===== src/rtl/seg_scan_driver.sv =====
// Time-multiplexed 7-segment scan driver with double-buffered patterns and anode dead-time.
// Optional half-brightness input `dim` is compiled in when SEG_SCAN_DIM_EN is defined.
module seg_scan_driver #(
  parameter int NUM_DIGITS  = 4,
  parameter int REFRESH_DIV = 1000,
  parameter int DEAD        = 2
) (
  input  logic                    clk,
  input  logic                    rst_n,
  input  logic                    load,
  input  logic [7*NUM_DIGITS-1:0] seg_in,
`ifdef SEG_SCAN_DIM_EN
  input  logic                    dim,
`endif
  output logic [6:0]              seg,
  output logic [NUM_DIGITS-1:0]   an,
  output logic                    frame_done
);

  localparam int CW   = $clog2(REFRESH_DIV);
  localparam int DW   = (NUM_DIGITS > 1) ? $clog2(NUM_DIGITS) : 1;
  localparam int HALF = DEAD + (REFRESH_DIV - DEAD) / 2;

  typedef enum logic {BLANK, SCAN} state_t;

  state_t                  state;
  logic [CW-1:0]           cnt;
  logic [DW-1:0]           dig;
  logic [7*NUM_DIGITS-1:0] pending;
  logic [7*NUM_DIGITS-1:0] active;
  logic                    pend_v;
  logic                    wrap_q;

  logic                    last_cnt;
  logic                    boundary;
  logic                    lit;
  logic [6:0]              cur_seg;
  logic [NUM_DIGITS-1:0]   onehot;

  // NOTE: every always_comb output gets a default first so no path leaves it unassigned (no latch).
  always_comb begin
    last_cnt = (cnt == CW'(REFRESH_DIV - 1));
    boundary = last_cnt && (dig == DW'(NUM_DIGITS - 1));
    lit      = (int'(cnt) >= DEAD);
`ifdef SEG_SCAN_DIM_EN
    if (dim && (int'(cnt) >= HALF)) lit = 1'b0;
`endif
    cur_seg     = active[7*dig +: 7];
    onehot      = '0;
    onehot[dig] = 1'b1;
  end

  // Outputs are registered from the current counter, so the visible slot lags cnt by one cycle.
  // NOTE: sequential state uses non-blocking assignments so every register samples pre-edge values.
  always_ff @(posedge clk or negedge rst_n) begin
    if (!rst_n) begin
      state      <= BLANK;
      cnt        <= '0;
      dig        <= '0;
      pending    <= '0;
      active     <= '0;
      pend_v     <= 1'b0;
      wrap_q     <= 1'b0;
      seg        <= '0;
      an         <= '0;
      frame_done <= 1'b0;
    end else begin
      case (state)
        BLANK: begin
          seg        <= '0;
          an         <= '0;
          frame_done <= 1'b0;
          wrap_q     <= 1'b0;
          if (load) begin
            active <= seg_in;
            state  <= SCAN;
            cnt    <= '0;
            dig    <= '0;
          end
        end
        SCAN: begin
          seg        <= cur_seg;
          an         <= lit ? onehot : '0;
          wrap_q     <= boundary;
          frame_done <= wrap_q;
          if (last_cnt) begin
            cnt <= '0;
            dig <= boundary ? '0 : dig + 1'b1;
          end else begin
            cnt <= cnt + 1'b1;
          end
          // On a boundary the old pending word commits; a coincident load waits a frame.
          if (boundary) begin
            if (pend_v) active <= pending;
            pend_v <= load;
            if (load) pending <= seg_in;
          end else if (load) begin
            pending <= seg_in;
            pend_v  <= 1'b1;
          end
        end
        default: state <= BLANK;
      endcase
    end
  end

endmodule

===== config.mk =====
export PLATFORM = asap7
export DESIGN_NAME = seg_scan_driver
export DESIGN_NICKNAME = d
export VERILOG_FILES = /design/src/rtl/seg_scan_driver.sv
export SDC_FILE = /design/constraint.sdc
export NUM_CORES = 1
export LEC_CHECK = 0
export BUFFER_PORTS_ARGS = -buffer_cell BUFx2_ASAP7_75t_R
export CAP_MARGIN = 30
export CELL_PAD_IN_SITES_DETAIL_PLACEMENT = 1
export CELL_PAD_IN_SITES_GLOBAL_PLACEMENT = 1
export CORE_ASPECT_RATIO = 0.7
export CORE_MARGIN = 2
export CORE_UTILIZATION = 54
export CORNER = BC
export CTS_BUF_LIST = BUFx8_ASAP7_75t_R
export DETAILED_ROUTE_END_ITERATION = 12
export GPL_ROUTABILITY_DRIVEN = 0
export HOLD_SLACK_MARGIN = 3.0
export MAX_ROUTING_LAYER = M5
export PLACE_DENSITY = 0.93
export SYNTH_ARGS = -nofsm -noshare
export SYNTH_HDL_FRONTEND = slang
export SYNTH_SLANG_ARGS = --single-unit
export TNS_END_PERCENT = 10

===== constraint.sdc =====
# times in ps, capacitances in fF
create_clock -name clk -period 370 [get_ports clk]
set_clock_uncertainty 10 [all_clocks]
set_input_delay 37 -clock clk [delete_from_list [all_inputs] [get_ports clk]]
set_output_delay 37 -clock clk [all_outputs]
set_load 0.5 [all_outputs]

==> impl_results.md, run 1 <==
- Outcome: finished clean
- First drt pass iteration count: 4
- Final setup vio count: 0
- Layout filler cell count: 826
- RSZ-0062 raised after global routing: no
- Final instance area: 71.88 sq um
- Pwr Total: 564.3 uW
- M4 Routed Length: 180 um
- CTS buffer count: 9
- Top delay family on crit path: simple AND/OR/NAND/NOR gates
- Number of diodes: 0
- Pins Over Slew Limit: 0
- Adder-Cell Fraction of Synth Area: 0
- First-pass GRT wire length: 2.223 mm
- DRC violations left: 0
- Synthesized netlist cell count: 407
- Mapped Area: 60.86 sq um
- Max-cap violations: 0
- Initial core utilization: 0.5574
- Worst-path clk slew: 14 ps
- Synth top cells by count: DFFASRHQNx1, NOR2x1, INVx1
- Pre-CTS setup slack: 86.48 ps
- Slew margin rel.: 0.4916
- Placed wire-length estimate: 942.9 um
- CP Class: reg2reg
- Critical path depth: 4
- Top-area cell type share of the netlist area: 0.5170
- Cell area power density: 7850 mW/mm^2
- Compound-gate portion of the synthesized area: 0.2355
- Wl on M2: 486 um
- Main combinational cell family by area after synthesis: compound AO/OA/AOI/OAI gates
- Critical Path Sink Type: flop
- Most common cell in the netlist: DFFASRHQNx1
- Worst hold path class: in2reg
- Horiz. Die Dim: 16.69 um
- Worst slew pin tran: 162.7 ps
- Die Ht: 12.88 um
- Clk Latency, worst-skew pair: 42 ps
- Largest net degree at the start of global routing: 48
- Final cycle utilization of the critical path: 0.8008
- CP Cell Sequence: OR5x1, OR5x2, NAND2x2, OA21x2
- WL/cell: 2.229 um
- I/O Buffers: 42
- Nets@finish: 580
- Area of the core: 109.2 sq um
- # resized after CTS: 0
- Final core utilization: 0.6584
- Via density: 7.136
- Final worst setup slack: 73.72 ps
- CP Data Required Time: 387 ps
- Root buf cell: BUFx8
- Final hold vios: 0
- Ys async rst share: 1.000
- Die ar.: 215.0 sq um
- Crit Path Max Fanout: 29
- Clock sink count: 83
- Placement row count: 32
- Reg2Reg Depth: 4
- Fmax: 3375 MHz
- GRT overflow: 0
- Crit path time final: 296.3 ps
- Hold WS: 7.287 ps
- Largest stage delay, worst path: 69 ps
- Synth area leader: DFFASRHQNx1
- Wire length on M3: 670 um
- I/O Pins: 43
- Layout area overhead: 18.11%
- Avg Synthesized Cell Area: 0.1495 sq um
- Setup_tns: 0 ps
- WP buf/inv: 0
- Max Used Layer: M5
- Hold path depth: 3
- Via count: 4396
- Synth Flop Type: DFFASRHQNx1
- Leakage: 35.02 nW
- Clk buf depth: 2
- Number of synthesized register bits: 83
- Worst IR Drop VDD: 2.730 mV
- Yosys warnings: 1
- Vias in the first global route: 4160
- Synth unique cells: 26
- Dpl cells: 574
- CP max-delay cell: OR5x2
- Total track usage: 0.1047
- XOR/XNOR share of the synthesized area: 0
- Final WL: 1.373 mm
- H-tree levels: 3
- Layout cell share with drive strength beyond 1: 0.2844
- DP Area: 67.61 sq um
- Post-CTS setup buffer count: 0
- Arrival time at the worst endpoint: 313 ps
- Area share of and/or/nand/nor cells after synthesis: 0.1655
- CTS tree: built
- Ranking of synthesized cells by area: DFFASRHQNx1, NOR2x1, AO221x1
- Iteration-0 DRC Markers: 220
- Register area share after synthesis: 0.5170
- Routed Antenna Nets: 0
- Final Non-Filler Cells: 616
- CP Launch Type: flop
==> area by class of cell <==
cell class,instances,area (sq um),share of cell area
Clock buffer,12,2.100,0.02921
Multi-Input combinational cell,240,24.41,0.3396
Tie cell,83,3.630,0.05051
Timing Repair Buffer,78,5.919,0.08235
Sequential cell,83,31.46,0.4377
Tap cell,64,1.866,0.02596
Clock inverter,2,0.1312,0.001826
Inverter,54,2.362,0.03286
==> what timing repair did <==
item                                    CTS  global route
endpoints found under the setup margin    0             0
hold buffers                             28             0
endpoints found under the hold margin    28             0
==> placed cells by master (no fill, tap or decap), types with 2 or more instances in the layout <==
cell type / instances
INVx1: 54
OAI21x1: 8
BUFx2: 70
AO21x1: 34
AND2x2: 5
BUFx3: 6
DFFASRHQNx1: 83
AO221x1: 28
AO32x1: 2
OR4x1: 5
BUFx6f: 2
BUFx8: 12
OR5x1: 2
NOR2x1: 59
OA21x2: 39
TIEHIx1: 83
AND3x1: 6
OA211x2: 17
OR3x1: 5
NAND2x1: 22
AND4x1: 2
==> final timing paths <==
check                        from          end  slack [ps]
setup / recovery           cnt[5]    active[5]          74
setup reg to reg           cnt[5]    active[5]          74
hold reg to reg            wrap_q   frame_done          23
min in group asynchronous   rst_n  pending[23]          14
hold / removal               load       pend_v           7
max in group asynchronous   rst_n       cnt[9]         256
==> where the power goes <==
| group | total, mW | internal (mW) | switching [mW] |
|---|---|---|---|
| registers | 0.243 | 0.233 | 0.00985 |
| logic | 0.0613 | 0.0269 | 0.0344 |
| clock network | 0.260 | 0.148 | 0.112 |
==> worst min-delay path: stages <==
cell     delay [ps]
BUFx2            14
NAND2x1          12
OAI21x1           7
==> logic make-up after synthesis <==
logic type,count (synthesis)
and+or+nand+nor,111
buffers and inverters,83
other,1
AOI/OAI and AO/OA,129
DFF,83
==> per-layer routing <==
metal,track usage,up-vias
M3,0.1579,328
M7,-,-
M5,0.01984,0
M4,0.03183,32
M2,0.1823,2453
M6,-,0
M1,-,1583
==> registers in the layout, summed over array words and instances (netlist names) <==
register and count:
active 28, an 4, cnt 10, state 1, dig 2, pend_v 1
pending 28, wrap_q 1, frame_done 1, seg 7
Note: power is estimated with default switching activity, not from simulation.
==> inputs of run 2 (changes only) <==
--- a/config.mk
+++ b/config.mk
@@ -5,20 +5,21 @@
 export SDC_FILE = /design/constraint.sdc
 export NUM_CORES = 1
 export LEC_CHECK = 0
+export ABC_AREA = 1
 export BUFFER_PORTS_ARGS = -buffer_cell BUFx2_ASAP7_75t_R
 export CAP_MARGIN = 30
 export CELL_PAD_IN_SITES_DETAIL_PLACEMENT = 1
 export CELL_PAD_IN_SITES_GLOBAL_PLACEMENT = 1
 export CORE_ASPECT_RATIO = 0.7
 export CORE_MARGIN = 2
-export CORE_UTILIZATION = 54
+export CORE_UTILIZATION = 50
 export CORNER = BC
 export CTS_BUF_LIST = BUFx8_ASAP7_75t_R
 export DETAILED_ROUTE_END_ITERATION = 12
 export GPL_ROUTABILITY_DRIVEN = 0
 export HOLD_SLACK_MARGIN = 3.0
 export MAX_ROUTING_LAYER = M5
-export PLACE_DENSITY = 0.93
+export PLACE_DENSITY = 0.87
 export SYNTH_ARGS = -nofsm -noshare
 export SYNTH_HDL_FRONTEND = slang
 export SYNTH_SLANG_ARGS = --single-unit
==> constraint.sdc (replaced) <==
# times in ps, capacitances in fF
create_clock -name clk -period 280 [get_ports clk]
set_clock_uncertainty 10 [all_clocks]
set_input_delay 28 -clock clk [delete_from_list [all_inputs] [get_ports clk]]
set_output_delay 28 -clock clk [all_outputs]
set_load 0.5 [all_outputs]
==> run 2 against run 1 <==
Compared with the run above: global-route usage decreased by 1.6 points; synthesized cell count rose by 13%; utilization fell by 3.6 points; sequential power grew 110%; critical endpoint is now active[26].
==> impl_results.md, run 2 <==
- CP Class: reg2reg (unchanged)
- CTS tree: built (unchanged)
- Mapped Area: 65.86 sq um (was 60.86 sq um)
- GRT overflow: 0 (unchanged)
- Layout filler cell count: 944 (was 826)
- Top-area cell type share of the netlist area: 0.4778 (was 0.5170)
- Number of synthesized register bits: 83 (unchanged)
- Yosys warnings: 1 (unchanged)
- Avg Synthesized Cell Area: 0.1438 sq um (was 0.1495 sq um)
- CP Launch Point: cnt[6] (was cnt[5])
- Root buf cell: BUFx8 (unchanged)
- DRC violations left: 0 (unchanged)
- Cell area power density: 14340 mW/mm^2 (was 7850 mW/mm^2)
- Final WL: 1.339 mm (was 1.373 mm)
- Dpl cells: 635 (was 574)
- Area of the core: 125.4 sq um (was 109.2 sq um)
- Adder-Cell Fraction of Synth Area: 0 (unchanged)
- Ys async rst share: 1.000 (unchanged)
- Final cycle utilization of the critical path: 0.8349 (was 0.8008)
- Placement row count: 34 (was 32)
- Post-CTS setup buffer count: 0 (unchanged)
- Register area share after synthesis: 0.4778 (was 0.5170)
- Fmax: 4278 MHz (was 3375 MHz)
- Synth unique cells: 30 (was 26)
- Synth top cells by count: NAND2x1, DFFASRHQNx1, INVx1 (was DFFASRHQNx1, NOR2x1, INVx1)
- Regs by FF count: active: 28 flops, pending: 28 flops, cnt: 10 flops (unchanged)
- Nets@finish: 650 (was 580)
- Outcome: finished clean (unchanged)
- Area share of and/or/nand/nor cells after synthesis: 0.2387 (was 0.1655)
- Leading cell types in the layout, fill and taps excluded: NAND2x1, DFFASRHQNx1, TIEHIx1, BUFx2, INVx1 (was DFFASRHQNx1, TIEHIx1, BUFx2)
- Synthesized netlist cell count: 458 (was 407)
- Hold_sp: seg_in[26] (was load)
- H-tree levels: 3 (unchanged)
- DP Area: 73.05 sq um (was 67.61 sq um)
- CP Launch Type: flop (unchanged)
- Final core utilization: 0.6223 (was 0.6584)
- Synth area leader: DFFASRHQNx1 (unchanged)
- Final Non-Filler Cells: 692 (was 616)
- Synth Flop Type: DFFASRHQNx1 (unchanged)
- Placed wire-length estimate: 918.4 um (was 942.9 um)
- Reg-to-reg startpoint: cnt[6] (was cnt[5])
- Layout area overhead: 18.51% (was 18.11%)
- Pre-CTS setup slack: 55.30 ps (was 86.48 ps)
- Arrival time at the worst endpoint: 251 ps (was 313 ps)
- Initial core utilization: 0.5251 (was 0.5574)
- Number of diodes: 0 (unchanged)
- Clk Latency, worst-skew pair: 41 ps (was 42 ps)
- RSZ-0062 raised after global routing: no (unchanged)
- Leakage: 38.30 nW (was 35.02 nW)
- Final instance area: 78.05 sq um (was 71.88 sq um)
- Clock sink count: 83 (unchanged)
- Crit Path Max Fanout: 28 (was 29)
- CP Data Required Time: 297 ps (was 387 ps)
- Slew margin rel.: 0.5548 (was 0.4916)
- Vias in the first global route: 4277 (was 4160)
- Setup_tns: 0 ps (unchanged)
- Worst IR Drop VDD: 4.546 mV (was 2.730 mV)
- Crit path time final: 233.8 ps (was 296.3 ps)
- Clk buf depth: 2 (unchanged)
- Via count: 4474 (was 4396)
- First-pass GRT wire length: 2.146 mm (was 2.223 mm)
- Most common cell in the netlist: NAND2x1 (was DFFASRHQNx1)
- Final setup vio count: 0 (unchanged)
- CTS buffer count: 9 (unchanged)
- Die ar.: 241.0 sq um (was 215.0 sq um)
- Largest net degree at the start of global routing: 84 (was 48)
- Critical Path Sink Type: flop (unchanged)
- First drt pass iteration count: 2 (was 4)
- Worst hold path class: in2reg (unchanged)
- Compound-gate portion of the synthesized area: 0.2019 (was 0.2355)
- Iteration-0 DRC Markers: 55 (was 220)
- I/O Buffers: 42 (unchanged)
- Routed Antenna Nets: 0 (unchanged)
- Worst slew pin tran: 142.5 ps (was 162.7 ps)
- Horiz. Die Dim: 17.72 um (was 16.69 um)
- Commonest non-fill, non-tap cell in the layout: NAND2x1
- Pins Over Slew Limit: 0 (unchanged)
- Main combinational cell family by area after synthesis: simple AND/OR/NAND/NOR gates (was compound AO/OA/AOI/OAI gates)
- Worst R2R Setup Slack: 46 ps (was 74 ps)
- Die Ht: 13.60 um (was 12.88 um)
- Final hold vios: 0 (unchanged)
- Max-cap violations: 0 (unchanged)
- Total track usage: 0.08907 (was 0.1047)
- Final worst setup slack: 46.24 ps (was 73.72 ps)
- Layout cell share with drive strength beyond 1: 0.2644 (was 0.2844)
- XOR/XNOR share of the synthesized area: 0.002435 (was 0)
- Worst-path clk slew: 13 ps (was 14 ps)
- Via density: 6.465 (was 7.136)
- WL/cell: 1.935 um (was 2.229 um)
- Ranking of synthesized cells by area: DFFASRHQNx1, NAND2x1, OA21x2 (was DFFASRHQNx1, NOR2x1, AO221x1)
- I/O Pins: 43 (unchanged)
-- run 2: critical path, cell delays in order (launching register included) --
cell	delay [ps]
DFFASRHQNx1	57
NOR2x2	22
NAND2x2	14
NOR2x2	13
NAND2x2	10
NOR3x2	48
OAI21x1	17
NAND2x1	11
-- run 2: what timing repair did --
item / 4_1_cts / 5_1_grt
endpoints found under the hold margin: 55 / 3
hold buffers: 38 / 3
resized for setup: 0 / 0
-- run 2: area by class of cell --
cell class                 instances  area, sq um  share of cell area
inverter                          60        2.654             0.03400
clock buffer                       9        1.575             0.02018
multi-input combinational        290        29.23              0.3746
sequential                        83        31.46              0.4031
tap                               68        1.983             0.02541
tie                               83        3.630             0.04652
clock inverter                     7       0.4374            0.005604
timing repair buffer              92        7.071             0.09060
-- run 2: through the flow --
step,hold slack [ps],total power [mW]
floorplan,1.097,0.7385
global placement,23.06,0.7899
detailed placement,23.58,0.7969
CTS,3.092,1.123
global route,3.018,1.156
finish,4.217,1.120
-- run 2: where the power goes --
part	internal, mW	switching, mW	leakage (nW)
sequential	0.440	0.0624	9.58
clock	0.155	0.162	1.63
combinational	0.142	0.159	27.1
-- run 2: final timing paths --
path,to,cells after the start
worst max-delay path,active[26],7
worst min-delay path,pending[26],3
worst max register to register,active[26],7
worst min register to register,frame_done,1
max in group asynchronous,cnt[6],3
min in group asynchronous,pending[16],3
-- run 2: layer usage --
| layer | up-vias | track usage | share of wire | wire length (um) |
|---|---|---|---|---|
| M1 | 1690 | - | - | - |
| M2 | 2540 | 0.1635 | 0.42 | 558 |
| M3 | 219 | 0.1305 | 0.47 | 628 |
| M4 | 25 | 0.02526 | 0.091 | 122 |
| M5 | 0 | 0.01358 | 0.022 | 29 |
| M6 | 0 | - | 0 | 0 |
| M7 | - | - | 0 | 0 |
-- run 2: cells by family (layout without fill, tap and decap cells) --
family          Yosys count  count (layout)
xor+xnor                  1               1
compound gates          124             124
other cells               1              83
simple gates            165             165
flops                    83              83
buf+inv                  84             168
==> inputs of run 3 (changes only) <==
--- a/config.mk
+++ b/config.mk
@@ -12,14 +12,14 @@
 export CELL_PAD_IN_SITES_GLOBAL_PLACEMENT = 1
 export CORE_ASPECT_RATIO = 0.7
 export CORE_MARGIN = 2
-export CORE_UTILIZATION = 50
+export CORE_UTILIZATION = 45
 export CORNER = BC
 export CTS_BUF_LIST = BUFx8_ASAP7_75t_R
 export DETAILED_ROUTE_END_ITERATION = 12
 export GPL_ROUTABILITY_DRIVEN = 0
 export HOLD_SLACK_MARGIN = 3.0
 export MAX_ROUTING_LAYER = M5
-export PLACE_DENSITY = 0.87
+export PLACE_DENSITY = 0.83
 export SYNTH_ARGS = -nofsm -noshare
 export SYNTH_HDL_FRONTEND = slang
 export SYNTH_SLANG_ARGS = --single-unit
==> constraint.sdc (replaced) <==
# times in ps, capacitances in fF
create_clock -name clk -period 200 [get_ports clk]
set_clock_uncertainty 10 [all_clocks]
set_input_delay 20 -clock clk [delete_from_list [all_inputs] [get_ports clk]]
set_output_delay 20 -clock clk [all_outputs]
set_load 0.5 [all_outputs]
==> run 3 against run 2 <==
Compared with the run above: maximum frequency increased by 17%; utilization decreased by 3.4 points; global-route usage decreased by 0.16 points; clock power increased by 48%; register-to-register slack got worse by 46 ps; flip-flop and latch count unchanged; largest cell class unchanged; sequential share of layout area decreased by 2.0 points; hold slack got worse by 0.56 ps; first-iteration DRC count increased by 75%; die area increased by 8.2%.
==> impl_results.md, run 3 (synthesis results as in run 2) <==
- Outcome: finished clean (unchanged)
- GRT overflow: 0 (unchanged)
- Fmax: 5018 MHz (was 4278 MHz)
- Worst-path clk slew: 15 ps (was 13 ps)
- Layout cell share with drive strength beyond 1: 0.3113 (was 0.2644)
- Horiz. Die Dim: 18.46 um (was 17.72 um)
- Final instance area: 82.20 sq um (was 78.05 sq um)
- Routed Antenna Nets: 0 (unchanged)
- Arrival time at the worst endpoint: 225 ps (was 251 ps)
- CTS buffer count: 9 (unchanged)
- Die Ht: 14.12 um (was 13.60 um)
- Worst IR Drop VDD: 6.966 mV (was 4.546 mV)
- Vias in the first global route: 4479 (was 4277)
- CTS tree: built (unchanged)
- Final worst setup slack: 0.7157 ps (was 46.24 ps)
- Pre-CTS setup slack: -4.316 ps (was 55.30 ps)
- Final hold vios: 0 (unchanged)
- Nets@finish: 691 (was 650)
- Area of the core: 139.6 sq um (was 125.4 sq um)
- Final Non-Filler Cells: 737 (was 692)
- Slew margin rel.: 0.6842 (was 0.5548)
- Layout area overhead: 24.82% (was 18.51%)
- Clk Latency, worst-skew pair: 42 ps (was 41 ps)
- Critical Path Sink Type: flop (unchanged)
- CP Data Required Time: 226 ps (was 297 ps)
- CP Class: reg2reg (unchanged)
- I/O Buffers: 42 (unchanged)
- Worst hold path class: in2reg (unchanged)
- Number of diodes: 0 (unchanged)
- DP Area: 75.03 sq um (was 73.05 sq um)
- Dpl cells: 657 (was 635)
- Via count: 4608 (was 4474)
- Final core utilization: 0.5888 (was 0.6223)
- Clock sink count: 83 (unchanged)
- Pwr Total: 1.663 mW (was 1.120 mW)
- Crit Path Max Fanout: 20 (was 28)
- Root buf cell: BUFx8 (unchanged)
- Leading cell types in the layout, fill and taps excluded: BUFx2, NAND2x1, DFFASRHQNx1, TIEHIx1, INVx1 (was NAND2x1, DFFASRHQNx1, TIEHIx1, BUFx2, INVx1)
- Regs by FF count: active: 28 flops, pending: 28 flops, cnt: 10 flops (unchanged)
- Initial core utilization: 0.4717 (was 0.5251)
- Final setup vio count: 0 (unchanged)
- Final WL: 1.395 mm (was 1.339 mm)
- I/O Pins: 43 (unchanged)
- Placed wire-length estimate: 984.7 um (was 918.4 um)
- Commonest non-fill, non-tap cell in the layout: BUFx2 (was NAND2x1)
- WL/cell: 1.893 um (was 1.935 um)
- First drt pass iteration count: 3 (was 2)
- Iteration-0 DRC Markers: 96 (was 55)
- Sequential Area: 31.46 sq um (unchanged)
- Die ar.: 260.7 sq um (was 241.0 sq um)
- Crit path time final: 199.3 ps (was 233.8 ps)
- Final cycle utilization of the critical path: 0.9964 (was 0.8349)
- Largest net degree at the start of global routing: 46 (was 84)
- RSZ-0062 raised after global routing: yes (was no)
- Max-cap violations: 0 (unchanged)
- Hold WS: 3.655 ps (was 4.217 ps)
- Via density: 6.252 (was 6.465)
- DRC violations left: 0 (unchanged)
- Layout filler cell count: 1038 (was 944)
- Placement row count: 36 (was 34)
- First-pass GRT wire length: 2.257 mm (was 2.146 mm)
- Worst slew pin tran: 101.1 ps (was 142.5 ps)
- CP Launch Type: flop (unchanged)
- Setup_tns: 0 ps (unchanged)
- H-tree levels: 3 (unchanged)
- Total track usage: 0.08745 (was 0.08907)
- Leakage: 42.06 nW (was 38.30 nW)
- Cell area power density: 20230 mW/mm^2 (was 14340 mW/mm^2)
- Pins Over Slew Limit: 0 (unchanged)
- Multi-input logic area: 29.29 sq um (was 29.23 sq um)
- Clk buf depth: 2 (unchanged)
## run 3: cell count changes in the layout (fill, tap and decap cells not counted)
cell / previous run / this run
BUFx2: 83 / 103
BUFx3: 5 / 19
BUFx6f: 4 / 8
BUFx10: 0 / 1
BUFx12f: 0 / 1
BUFx4f: 0 / 1
BUFx8: 9 / 10
INVx2: 4 / 3
INVx4: 1 / 0
INVx5: 0 / 1
NAND2x1: 94 / 93
NAND2x2: 5 / 6
## run 3: area by class of cell
cell class | instances | area share
multi-input combinational | 290 | 0.3563
tap | 72 | 0.02554
clock inverter | 6 | 0.004789
sequential | 83 | 0.3828
clock buffer | 10 | 0.02128
tie | 83 | 0.04416
inverter | 60 | 0.03228
timing repair buffer | 133 | 0.1328
## run 3: what timing repair did
item / 4_1_cts / 5_1_grt
gates resized for setup: 4 / 4
hold buffers: 61 / 0
setup endpoints to repair: 4 / 29
endpoints found under the hold margin: 84 / 0
pin swaps: 0 / 3
setup buffers: 1 / 2
## run 3: worst max-delay path: stages (launching register included)
cell,delay [ps]
DFFASRHQNx1,49
NOR2x2,19
NAND2x2,17
NOR2x2,13
NAND2x2,13
NOR3x2,11
BUFx6f,19
OAI21x1,17
NAND2x1,8
## run 3: metal layers
metal	GRT usage	vias up	wire length, um
M1	-	1772	-
M6	-	0	0
M5	0.01668	0	38
M7	-	-	0
M3	0.1300	199	665
M4	0.02176	35	115
M2	0.1586	2602	576
## run 3: where the power goes
group	total (mW)	switching (mW)	internal, mW
combinational	0.515	0.263	0.253
sequential	0.679	0.0639	0.615
clock	0.469	0.230	0.239
## run 3: final timing paths
path / start / endpoint / slack, ps / cells after the start
max in group asynchronous: rst_n / pending[9] / 133 / 4
worst min-delay path: seg_in[6] / active[6] / 4 / 5
min in group asynchronous: rst_n / an[2] / 6 / 4
worst min register to register: wrap_q / frame_done / 21 / 1
worst max-delay path: cnt[6] / active[14] / 0.7 / 8
worst max register to register: cnt[6] / active[14] / 0.7 / 8
